$ cat src/rtl/iq_demod.sv
// I/Q demodulator: mixes ADC samples with the LO, integrates and dumps over 2**LOG2_DECIM samples,
// and writes I then Q bytes to the FIFO. Define IQ_DEMOD_ROUND_EN for round-half-up on the dump.
module iq_demod #(
  parameter int LOG2_DECIM = 4
) (
  input  logic        clk,
  input  logic        rst,
  input  logic        en,
  input  logic [7:0]  adc_data,
  input  logic        adc_valid,
  input  logic [7:0]  phase,
  input  logic [12:0] fifo_space_free,
  output logic        fifo_wr,
  output logic [7:0]  fifo_data_in,
  input  logic        ovf_clr,
  output logic        overflow,
  output logic [7:0]  drop_count
);

  localparam int ACC_W = 16 + LOG2_DECIM;
  localparam int SHIFT = 7 + LOG2_DECIM;
  localparam logic [LOG2_DECIM-1:0] LAST = '1;
`ifdef IQ_DEMOD_ROUND_EN
  localparam int RND = 1 << (6 + LOG2_DECIM);
`else
  localparam int RND = 0;
`endif

  // First quadrant of round(127*sin(2*pi*k/256)), k = 0..64
  localparam int QSIN [0:64] = '{
      0,   3,   6,   9,  12,  16,  19,  22,  25,  28,  31,  34,  37,  40,  43,  46,
     49,  51,  54,  57,  60,  63,  65,  68,  71,  73,  76,  78,  81,  83,  85,  88,
     90,  92,  94,  96,  98, 100, 102, 104, 106, 107, 109, 111, 112, 113, 115, 116,
    117, 118, 120, 121, 122, 122, 123, 124, 125, 125, 126, 126, 126, 127, 127, 127,
    127};

  typedef enum logic [1:0] {IDLE, WR_I, WR_Q} state_t;

  function automatic logic signed [7:0] lo_sin(input logic [7:0] p);
    logic [6:0] k;
    logic [6:0] mag;
    k   = p[6] ? (7'd64 - {1'b0, p[5:0]}) : {1'b0, p[5:0]};
    mag = 7'(QSIN[k]);
    lo_sin = p[7] ? -$signed({1'b0, mag}) : $signed({1'b0, mag});
  endfunction

  logic                    v1, v2, dump_q;
  logic signed [7:0]       s1, c1, n1;
  logic signed [15:0]      p_i, p_q;
  logic signed [ACC_W-1:0] acc_i, acc_q;
  logic [LOG2_DECIM-1:0]   count;
  logic [7:0]              hold_i, hold_q;
  logic signed [ACC_W:0]   tot_i, tot_q;
  state_t                  state;
  logic                    drop_now, drop_pend;

  always_comb begin
    tot_i = (ACC_W+1)'(acc_i) + (ACC_W+1)'(p_i) + (ACC_W+1)'(RND);
    tot_q = (ACC_W+1)'(acc_q) + (ACC_W+1)'(p_q) + (ACC_W+1)'(RND);
  end

  // Mixer pipeline and integrate-and-dump; en low flushes everything not yet dumped
  always_ff @(posedge clk) begin
    if (rst) begin
      v1 <= 1'b0;   v2 <= 1'b0;   dump_q <= 1'b0;
      s1 <= '0;     c1 <= '0;     n1 <= '0;
      p_i <= '0;    p_q <= '0;
      acc_i <= '0;  acc_q <= '0;  count <= '0;
      hold_i <= '0; hold_q <= '0;
    end else begin
      dump_q <= 1'b0;
      v1 <= en & adc_valid;
      v2 <= en & v1;
      if (adc_valid) begin
        s1 <= {~adc_data[7], adc_data[6:0]};
        c1 <= lo_sin(phase + 8'd64);
        n1 <= lo_sin(phase);
      end
      if (v1) begin
        p_i <= 16'(s1) * 16'(c1);
        p_q <= 16'(s1) * 16'(n1);
      end
      if (!en) begin
        acc_i <= '0;
        acc_q <= '0;
        count <= '0;
      end else if (v2) begin
        if (count == LAST) begin
          hold_i <= 8'(tot_i >>> SHIFT);
          hold_q <= 8'(tot_q >>> SHIFT);
          acc_i  <= '0;
          acc_q  <= '0;
          count  <= '0;
          dump_q <= 1'b1;
        end else begin
          acc_i <= acc_i + ACC_W'(p_i);
          acc_q <= acc_q + ACC_W'(p_q);
          count <= count + 1'b1;
        end
      end
    end
  end

  assign drop_now = dump_q && (state != WR_I) && (fifo_space_free < 13'd2);

  // WR_Q accepts a new dump just like IDLE, so back-to-back dumps are never missed
  always_ff @(posedge clk) begin
    if (rst) begin
      state        <= IDLE;
      fifo_wr      <= 1'b0;
      fifo_data_in <= '0;
      overflow     <= 1'b0;
      drop_count   <= '0;
      drop_pend    <= 1'b0;
    end else begin
      case (state)
        WR_I: begin
          state        <= WR_Q;
          fifo_wr      <= 1'b1;
          fifo_data_in <= hold_q;
        end
        default: begin
          if (dump_q && fifo_space_free >= 13'd2) begin
            state        <= WR_I;
            fifo_wr      <= 1'b1;
            fifo_data_in <= hold_i;
          end else begin
            state   <= IDLE;
            fifo_wr <= 1'b0;
          end
        end
      endcase

      // A clear coinciding with a drop wins; the drop is then counted one cycle later
      if (ovf_clr) begin
        overflow   <= 1'b0;
        drop_count <= '0;
        drop_pend  <= drop_pend | drop_now;
      end else if (drop_now || drop_pend) begin
        overflow   <= 1'b1;
        drop_count <= (drop_count == 8'hFF) ? drop_count : drop_count + 8'd1;
        drop_pend  <= 1'b0;
      end
    end
  end

endmodule
$ cat config.mk
export PLATFORM = ihp-sg13g2
export DESIGN_NAME = iq_demod
export DESIGN_NICKNAME = d
export VERILOG_FILES = /design/src/rtl/iq_demod.sv
export SDC_FILE = /design/constraint.sdc
export NUM_CORES = 1
export LEC_CHECK = 0
export ABC_AREA = 1
export BUFFER_PORTS_ARGS = -buffer_cell sg13g2_buf_2
export CAP_MARGIN = 20
export CORE_MARGIN = 20
export CORE_UTILIZATION = 65
export DETAILED_ROUTE_END_ITERATION = 8
export PLACE_DENSITY = 0.81
export SYNTH_ARGS = -nofsm -noshare
export SYNTH_HDL_FRONTEND = slang
export SYNTH_SLANG_ARGS = --single-unit
$ cat constraint.sdc
create_clock -name clk -period 2.7 [get_ports clk]
set_clock_uncertainty 0.05 [all_clocks]
set_input_delay 0.135 -clock clk [delete_from_list [all_inputs] [get_ports clk]]
set_output_delay 0.135 -clock clk [all_outputs]
set_load 0.02 [all_outputs]
==> results of run 1 <==
## cells by family (layout without fill, tap and decap cells)
| kind of cell | count (synthesis) | count (layout) |
|---|---|---|
| xor+xnor | 274 | 274 |
| compound gates | 415 | 415 |
| simple gates | 924 | 924 |
| buf+inv | 324 | 514 |
| flops | 138 | 138 |
| other cells | 1 | 138 |
## metal layers
layer | global-route usage | vias up | wire (um)
Metal4 | 0.000633 | 0 | 1960
Metal1 | - | 7192 | -
Metal5 | 0 | - | 0
Metal2 | 0.282 | 5700 | 25200
Metal3 | 0.148 | 349 | 16900
## stage by stage
stage	instances	hold slack [ps]	area, um2	utilization
2_1_floorplan	2213	161	25900	-
4_1_cts	2348	5.39	27700	0.736
3_5_place_dp	2274	235	25900	0.688
5_1_grt	2403	39.8	28400	0.754
3_3_place_gp	2274	225	25900	0.688
6_report	2403	46.5	28400	0.754
## power breakdown
part / total, mW / internal [mW] / switching (mW)
registers: 2.90 / 2.85 / 0.0564
clock network: 2.53 / 1.77 / 0.766
logic: 1.57 / 0.669 / 0.898
total: 7.00 / 5.28 / 1.72
## synthesized netlist by cell type, types with 19 or more instances
| library cell | instances | area [um2] |
|---|---|---|
| dfrbpq_1 | 138 | 6760 |
| o21ai_1 | 153 | 1390 |
| a21o_1 | 33 | 419 |
| nand2b_1 | 48 | 435 |
| buf_1 | 70 | 508 |
| and2_1 | 22 | 200 |
| nor3_1 | 31 | 281 |
| nor2_1 | 172 | 1250 |
| nand2_2 | 79 | 860 |
| nor2b_1 | 47 | 426 |
| buf_8 | 19 | 448 |
| nand3_1 | 106 | 962 |
| a21oi_1 | 204 | 1850 |
| nand2_1 | 379 | 2750 |
| xor2_1 | 88 | 1280 |
| xnor2_1 | 186 | 2700 |
| inv_1 | 201 | 1090 |
## final cells by class
| cell class | count | area, um2 |
|---|---|---|
| Multi-Input combinational cell | 1613 | 15700 |
| Fill cell | 1762 | 9270 |
| Sequential cell | 138 | 6770 |
| Timing Repair Buffer | 245 | 2200 |
| Clock buffer | 49 | 1500 |
| Inverter | 210 | 1180 |
| Tie cell | 138 | 1000 |
| Clock inverter | 10 | 54.4 |
## worst max-delay path by stage
stage,to,slack [ps]
global placement,p_q[15],90
detailed placement,p_i[14],-3
floorplan,p_i[15],360
global route,p_i[15],-170
CTS,p_q[15],30
finish,p_i[14],80
## timing repair
item | 4_1_cts | 5_1_grt
hold buffers | 14 | 0
setup buffers | 1 | 55
setup endpoints to repair | 4 | 17
gates cloned | 0 | 0
pin swaps | 1 | 71
gates resized for setup | 3 | 63
hold endpoints to repair | 15 | 0
## cell usage in the layout, fill, tap and decap left out, drive strengths merged, types with 3 or more instances in the layout
| cell type | instances |
|---|---|
| a21o | 33 |
| a21oi | 212 |
| a221oi | 4 |
| a22oi | 13 |
| and2 | 22 |
| buf | 280 |
| dfrbpq | 138 |
| dlygate4sd3 | 14 |
| inv | 220 |
| nand2 | 458 |
| nand2b | 51 |
| nand3 | 106 |
| nand3b | 7 |
| nor2 | 180 |
| nor2b | 47 |
| nor3 | 31 |
| nor4 | 3 |
| o21ai | 153 |
| or2 | 17 |
| tiehi | 138 |
| xnor2 | 186 |
| xor2 | 88 |
## sequential cells by signal, summed over array words and instances, names as in the netlist, 2 cells and up
name	count
drop_count	8
n1	8
count	4
state	2
acc_i	19
hold_q	8
acc_q	19
p_i	16
c1	8
s1	8
p_q	16
fifo_data_in	8
hold_i	8
## critical path, stage by stage, from the launching register on
cell,delay [ps]
dfrbpq_2,260
buf_8,110
nor2_2,60
xnor2_1,130
xnor2_1,150
xnor2_1,140
xor2_1,180
xor2_1,180
xor2_1,170
xor2_1,170
xnor2_1,180
xnor2_1,150
nand2_2,70
nand2_2,50
nand2_2,60
nand2_2,40
nand2_2,50
nand2_2,40
nand2_2,60
nand2_2,40
nand2_2,70
nand2_2,50
a21oi_2,50
==> results.md, run 1 <==
* Complex-gate fraction of the synthesized area at 0.160
* N_taps at 0
* Sum Neg Setup Slack at 0 ps
* XOR/XNOR Fraction of Synth Area at 0.160
* IO Pins at 52
* Vias in the first global route at 12.7k
* Sequential share of the synthesized area at 0.271
* Routed WL per cell at 18.3 um
* Placement row count at 51
* CTS tree: built
* Initial Util at 0.661
* Clock tree sinks at 138
* Initial antenna violation count at 0
* DR iter-0 viols at 750
* CP Max Fanout at 8
* Max cap viols at 0
* Drt pass-1 iters at 5
* First-pass GRT wire length at 72.6 mm
* Achievable Freq at 381 MHz
* Die height at 236 um
* Core area at 37700 um2
* Synth Flop Type: dfrbpq_1
* Proportion of layout cells with a drive suffix above 1 at 0.114
* Die ar. at 55600 um2
* Mux cell area share after synthesis at 0
* Crit. End Element: flop
* Area delta synth->final at 14.0%
* Final setup fails at 0
* Die X at 236 um
* Syn. warnings at 1
* VDD IR max at 4.61 mV
* CP startpoint: s1[2]
* I/O Buffers at 50
* Critical Path Source Type: flop
* Max-slew violation count at 0
* Place WS at -2.99 ps
* Post-synth cell types at 33
* Hold Vio Cnt, Final at 0
* Total chip power at 7.00 mW
* DRC violations left at 0
* Diodes inserted at 0
* CTS root buf: buf_8
* Reg clk slew, reported paths at 30 ps
* CTS Buf Count at 49
* Pin count of the biggest net entering global routing at 17
* Min-delay src: adc_valid
* Max Buffers Root-to-Sink at 3
* Via Count at 13.2k
* Reg2reg path depth at 22
* Final Cycle Share at 0.972
* Leakage power at 746 nW
* Routed Antenna Nets at 0
* Mapped Avg Cell Area at 12.0 um2
* Cells on Worst Hold Path at 3
* Post-synthesis simple-gate area fraction at 0.305
* Worst-Skew Late Latency at 380 ps
* RR Endpoint: p_i[14]
* Worst EP required at 2890 ps
* Power Density at 247 nW/um2
* Failing checks: fanout limit
* Synthesis-stage register bit count at 138
* Dpl hpwl at 34.2 mm
* Final #Nets at 2429
* GR Overflow Total at 0
* Largest family of logic cells by synthesized area: simple AND/OR/NAND/NOR gates
* RePlAce Congestion at 0.494
* Setup ws final at 76.0 ps
* Hold Path End: s1[0]
* Slew margin rel. at 0.848
* Status: finished, violations left
* R2r startpoint: s1[2]
* Post-Route WL at 44.0 mm
* H-tree depth at 5
* Min Tclk post-route at 2620 ps
* Worst Max-Slew Pin Slew at 380 ps
* WS Path Type: reg -> reg
* Total track usage at 0.104
* Max-fanout violation count at 1
* Reg-to-reg slack, setup at 80 ps
* RSZ-0062 raised after global routing: yes
* Post-synthesis instance total at 2076
* Syn Std Cell Area at 24900 um2
* Vias per cell at 5.51
* WP data arrival at 2820 ps
* Class of the worst hold path: in -> reg
Note: power is estimated with default switching activity, not from simulation.
==> inputs of run 2 (changes only) <==
Settings changed: ABC_AREA 1 to default, PLACE_DENSITY 0.81 to 0.8.
==> results.md, run 2 <==
* CTS root buf: buf_8 (unchanged)
* Class of the worst hold path: in -> reg (unchanged)
* Seq. cell area at 6790 um2 (was 6770 um2)
* Top cell by count, worst path: xnor2_1 (was nand2_2)
* Dpl hpwl at 48.1 mm (was 34.2 mm)
* VDD IR max at 4.73 mV (was 4.61 mV)
* Initial Util at 0.663 (was 0.661)
* Commonest non-fill, non-tap cell in the layout: buf_1 (was nand2_1)
* Post-synthesis simple-gate area fraction at 0.282 (was 0.305)
* Max-fanout violation count at 1 (unchanged)
* Slew margin rel. at 0.860 (was 0.848)
* Max cap viols at 0 (unchanged)
* Max-slew violation count at 0 (unchanged)
* Dominant cells by area after synthesis: dfrbpq_1 23%, xnor2_1 10%, o21ai_1 8.4% (was dfrbpq_1 27%, nand2_1 11%, xnor2_1 11%)
* Post-synth top cells: 324 x nor2_1, 313 x nand2_1, 270 x o21ai_1 (was 379 x nand2_1, 204 x a21oi_1, 201 x inv_1)
* Final Cycle Share at 1.03 (was 0.972)
* Largest family of logic cells by synthesized area: simple AND/OR/NAND/NOR gates (unchanged)
* Multi-input gate area at 19400 um2 (was 15700 um2)
* Cell with the most instances after synthesis: nor2_1 (was nand2_1)
* Via Count at 18.2k (was 13.2k)
* Worst EP required at 2880 ps (was 2890 ps)
* Vias in the first global route at 16.6k (was 12.7k)
* DR iter-0 viols at 1277 (was 750)
* Synth Flop Type: dfrbpq_1 (unchanged)
* Total chip power at 7.04 mW (was 7.00 mW)
* Vias per cell at 6.26 (was 5.51)
* Min-delay src: adc_valid (unchanged)
* Placement row count at 55 (was 51)
* Reg clk slew, reported paths at 30 ps (about the same)
* Critical Path Max Stage Delay at 260 ps (about the same)
* Min Tclk post-route at 2780 ps (was 2620 ps)
* Synth area leader: dfrbpq_1 (unchanged)
* CTS Buf Count at 49 (unchanged)
* Sequential share of the synthesized area at 0.232 (was 0.271)
* Hold Vio Cnt, Final at 0 (unchanged)
* WS Path Type: reg -> reg (unchanged)
* Post-Route WL at 63.2 mm (was 44.0 mm)
* Largest regs: acc_i (19), acc_q (19) (unchanged)
* Crit-path leading delay family: XOR/XNOR gates (unchanged)
* CTS tree: built (unchanged)
* First-pass GRT wire length at 101 mm (was 72.6 mm)
* H-tree depth at 5 (unchanged)
* CP Buf/Inv Count at 2 (was 1)
* N_taps at 0 (unchanged)
* WP data arrival at 2960 ps (was 2820 ps)
* Post-synth cell types at 37 (was 33)
* R2r startpoint: s1[3] (was s1[2])
* Failing checks: fanout limit, setup timing (was fanout limit)
* Status: finished, violations left (unchanged)
* Clock tree sinks at 138 (unchanged)
* Pin count of the biggest net entering global routing at 17 (unchanged)
* Syn Std Cell Area at 29200 um2 (was 24900 um2)
* Post-synthesis instance total at 2471 (was 2076)
* RSZ-0062 raised after global routing: yes (unchanged)
* Leakage power at 839 nW (was 746 nW)
* I/O Buffers at 50 (unchanged)
* Worst Max-Slew Pin Slew at 352 ps (was 380 ps)
* Complex-gate fraction of the synthesized area at 0.219 (was 0.160)
* DRC violations left at 0 (unchanged)
* Power Density at 209 nW/um2 (was 247 nW/um2)
* Die X at 252 um (was 236 um)
* Fillers at 2064 (was 1762)
* Total track usage at 0.129 (was 0.104)
* Core area at 44000 um2 (was 37700 um2)
* RePlAce Congestion at 0.506 (was 0.494)
* Diodes inserted at 0 (unchanged)
* XOR/XNOR Fraction of Synth Area at 0.142 (was 0.160)
* Setup ws final at -83.4 ps (was 76.0 ps)
* Worst path cell trace: buf_8 > nand2_2 > and2_1 > o21ai_1 > xor2_1 > xnor2_1 > xnor2_1 > xnor2_1 > xnor2_1 > nand2_2 > a22oi_1 > buf_1 > a22oi_1 > and2_1 > o21ai_1 > a21o_2 > o21ai_1 > xnor2_1 > o21ai_1 (was buf_8 > nor2_2 > xnor2_1 > xnor2_1 > xnor2_1 > xor2_1 > xor2_1 > xor2_1 > xor2_1 > xnor2_1 > xnor2_1 > nand2_2 > nand2_2 > nand2_2 > nand2_2 > nand2_2 > nand2_2 > nand2_2 > nand2_2 > nand2_2 > nand2_2 > a21oi_2)
* Post-synth top area share at 0.232 (was 0.271)
* CP startpoint: s1[3] (was s1[2])
* Crit. End Element: flop (unchanged)
* Drt pass-1 iters at 5 (unchanged)
* Critical Path Source Type: flop (unchanged)
* Final #Nets at 2937 (was 2429)
* Die ar. at 63500 um2 (was 55600 um2)
* Mapped Avg Cell Area at 11.8 um2 (was 12.0 um2)
* IO Pins at 52 (unchanged)
* Mux cell area share after synthesis at 0.0180 (was 0)
* Synthesis-stage register bit count at 138 (unchanged)
* Initial antenna violation count at 0 (unchanged)
* CP Max Fanout at 5 (was 8)
* Max Buffers Root-to-Sink at 3 (unchanged)
* Slowest CP cell: xnor2_1 (was dfrbpq_2)
* Post-layout util at 0.768 (was 0.754)
* Worst-Skew Late Latency at 380 ps (about the same)
* Die height at 252 um (was 236 um)
* Achievable Freq at 359 MHz (was 381 MHz)
* Routed WL per cell at 21.7 um (was 18.3 um)
* Syn. warnings at 1 (unchanged)
* Routed Antenna Nets at 0 (unchanged)
* Final setup fails at 7 (was 0)
* GR Overflow Total at 0 (unchanged)
* Proportion of layout cells with a drive suffix above 1 at 0.0824 (was 0.114)
* Commonest non-fill, non-tap cells in the layout: 395 x buf_1, 322 x nor2_1, 301 x nand2_1 (was 362 x nand2_1, 209 x inv_1, 197 x a21oi_1)
* Area delta synth->final at 15.7% (was 14.0%)
run 2: cell type report:
cell class              instances  share of cell area
repair buffers                529               0.136
inverters                      79              0.0127
tie cells                     138              0.0297
clock inverters                10             0.00161
flip-flops and latches        138               0.201
multi-input cells            1968               0.575
clock buffers                  49              0.0445
run 2: through the flow:
step / std cells / setup WS, ps / TNS (ps) / instance area (um2) / hold WS, ps
4_1_cts: 2871 / -23.9 / -24.9 / 33200 / 8.15
2_1_floorplan: 2608 / 48.6 / 0 / 30200 / 186
5_1_grt: 2911 / -273 / -2680 / 33800 / 32.3
3_5_place_dp: 2790 / -138 / -768 / 31200 / 238
3_3_place_gp: 2789 / -37.8 / -84.8 / 31200 / 229
6_report: 2911 / -83.4 / -424 / 33800 / 24.1
run 2: routing by layer:
| layer | vias to the layer above | wire length, um | global-route usage |
|---|---|---|---|
| Metal3 | 977 | 24600 | 0.178 |
| Metal5 | - | 33 | 0 |
| Metal2 | 8185 | 32700 | 0.348 |
| Metal4 | 8 | 5860 | 0.00801 |
| Metal1 | 9060 | - | - |
run 2: timing repair:
action | CTS | global route
hold buffers | 11 | 0
pin swaps | 33 | 91
setup buffers | 11 | 41
gates resized for setup | 29 | 56
cloned | 0 | 0
endpoints found under the hold margin | 13 | 0
setup endpoints to repair | 14 | 34
run 2: cell families (layout without fill, tap and decap cells):
group | Yosys count | count (layout)
XOR/XNOR | 285 | 285
flip-flops | 138 | 138
buffers and inverters | 364 | 667
other | 1 | 138
multiplexers | 29 | 29
AO/OA/AOI/OAI | 645 | 645
AND/OR/NAND/NOR | 1009 | 1009
run 2: final timing paths:
path	cells after the start	endpoint	slack, ps
max	19	p_i[14]	-80
min	4	s1[3]	20
max reg2reg	19	p_i[14]	-80
min reg2reg	2	hold_q[0]	250
run 2: power breakdown:
group	total, mW	switching, mW	internal (mW)
Clock	2.57	0.798	1.77
Combinational	1.57	0.917	0.656
Sequential	2.91	0.0566	2.85
Total	7.04	1.77	5.27
run 2: worst min-delay path: stages:
cell	delay [ps]
buf_2	60
inv_1	90
nand2_1	50
a21oi_1	60
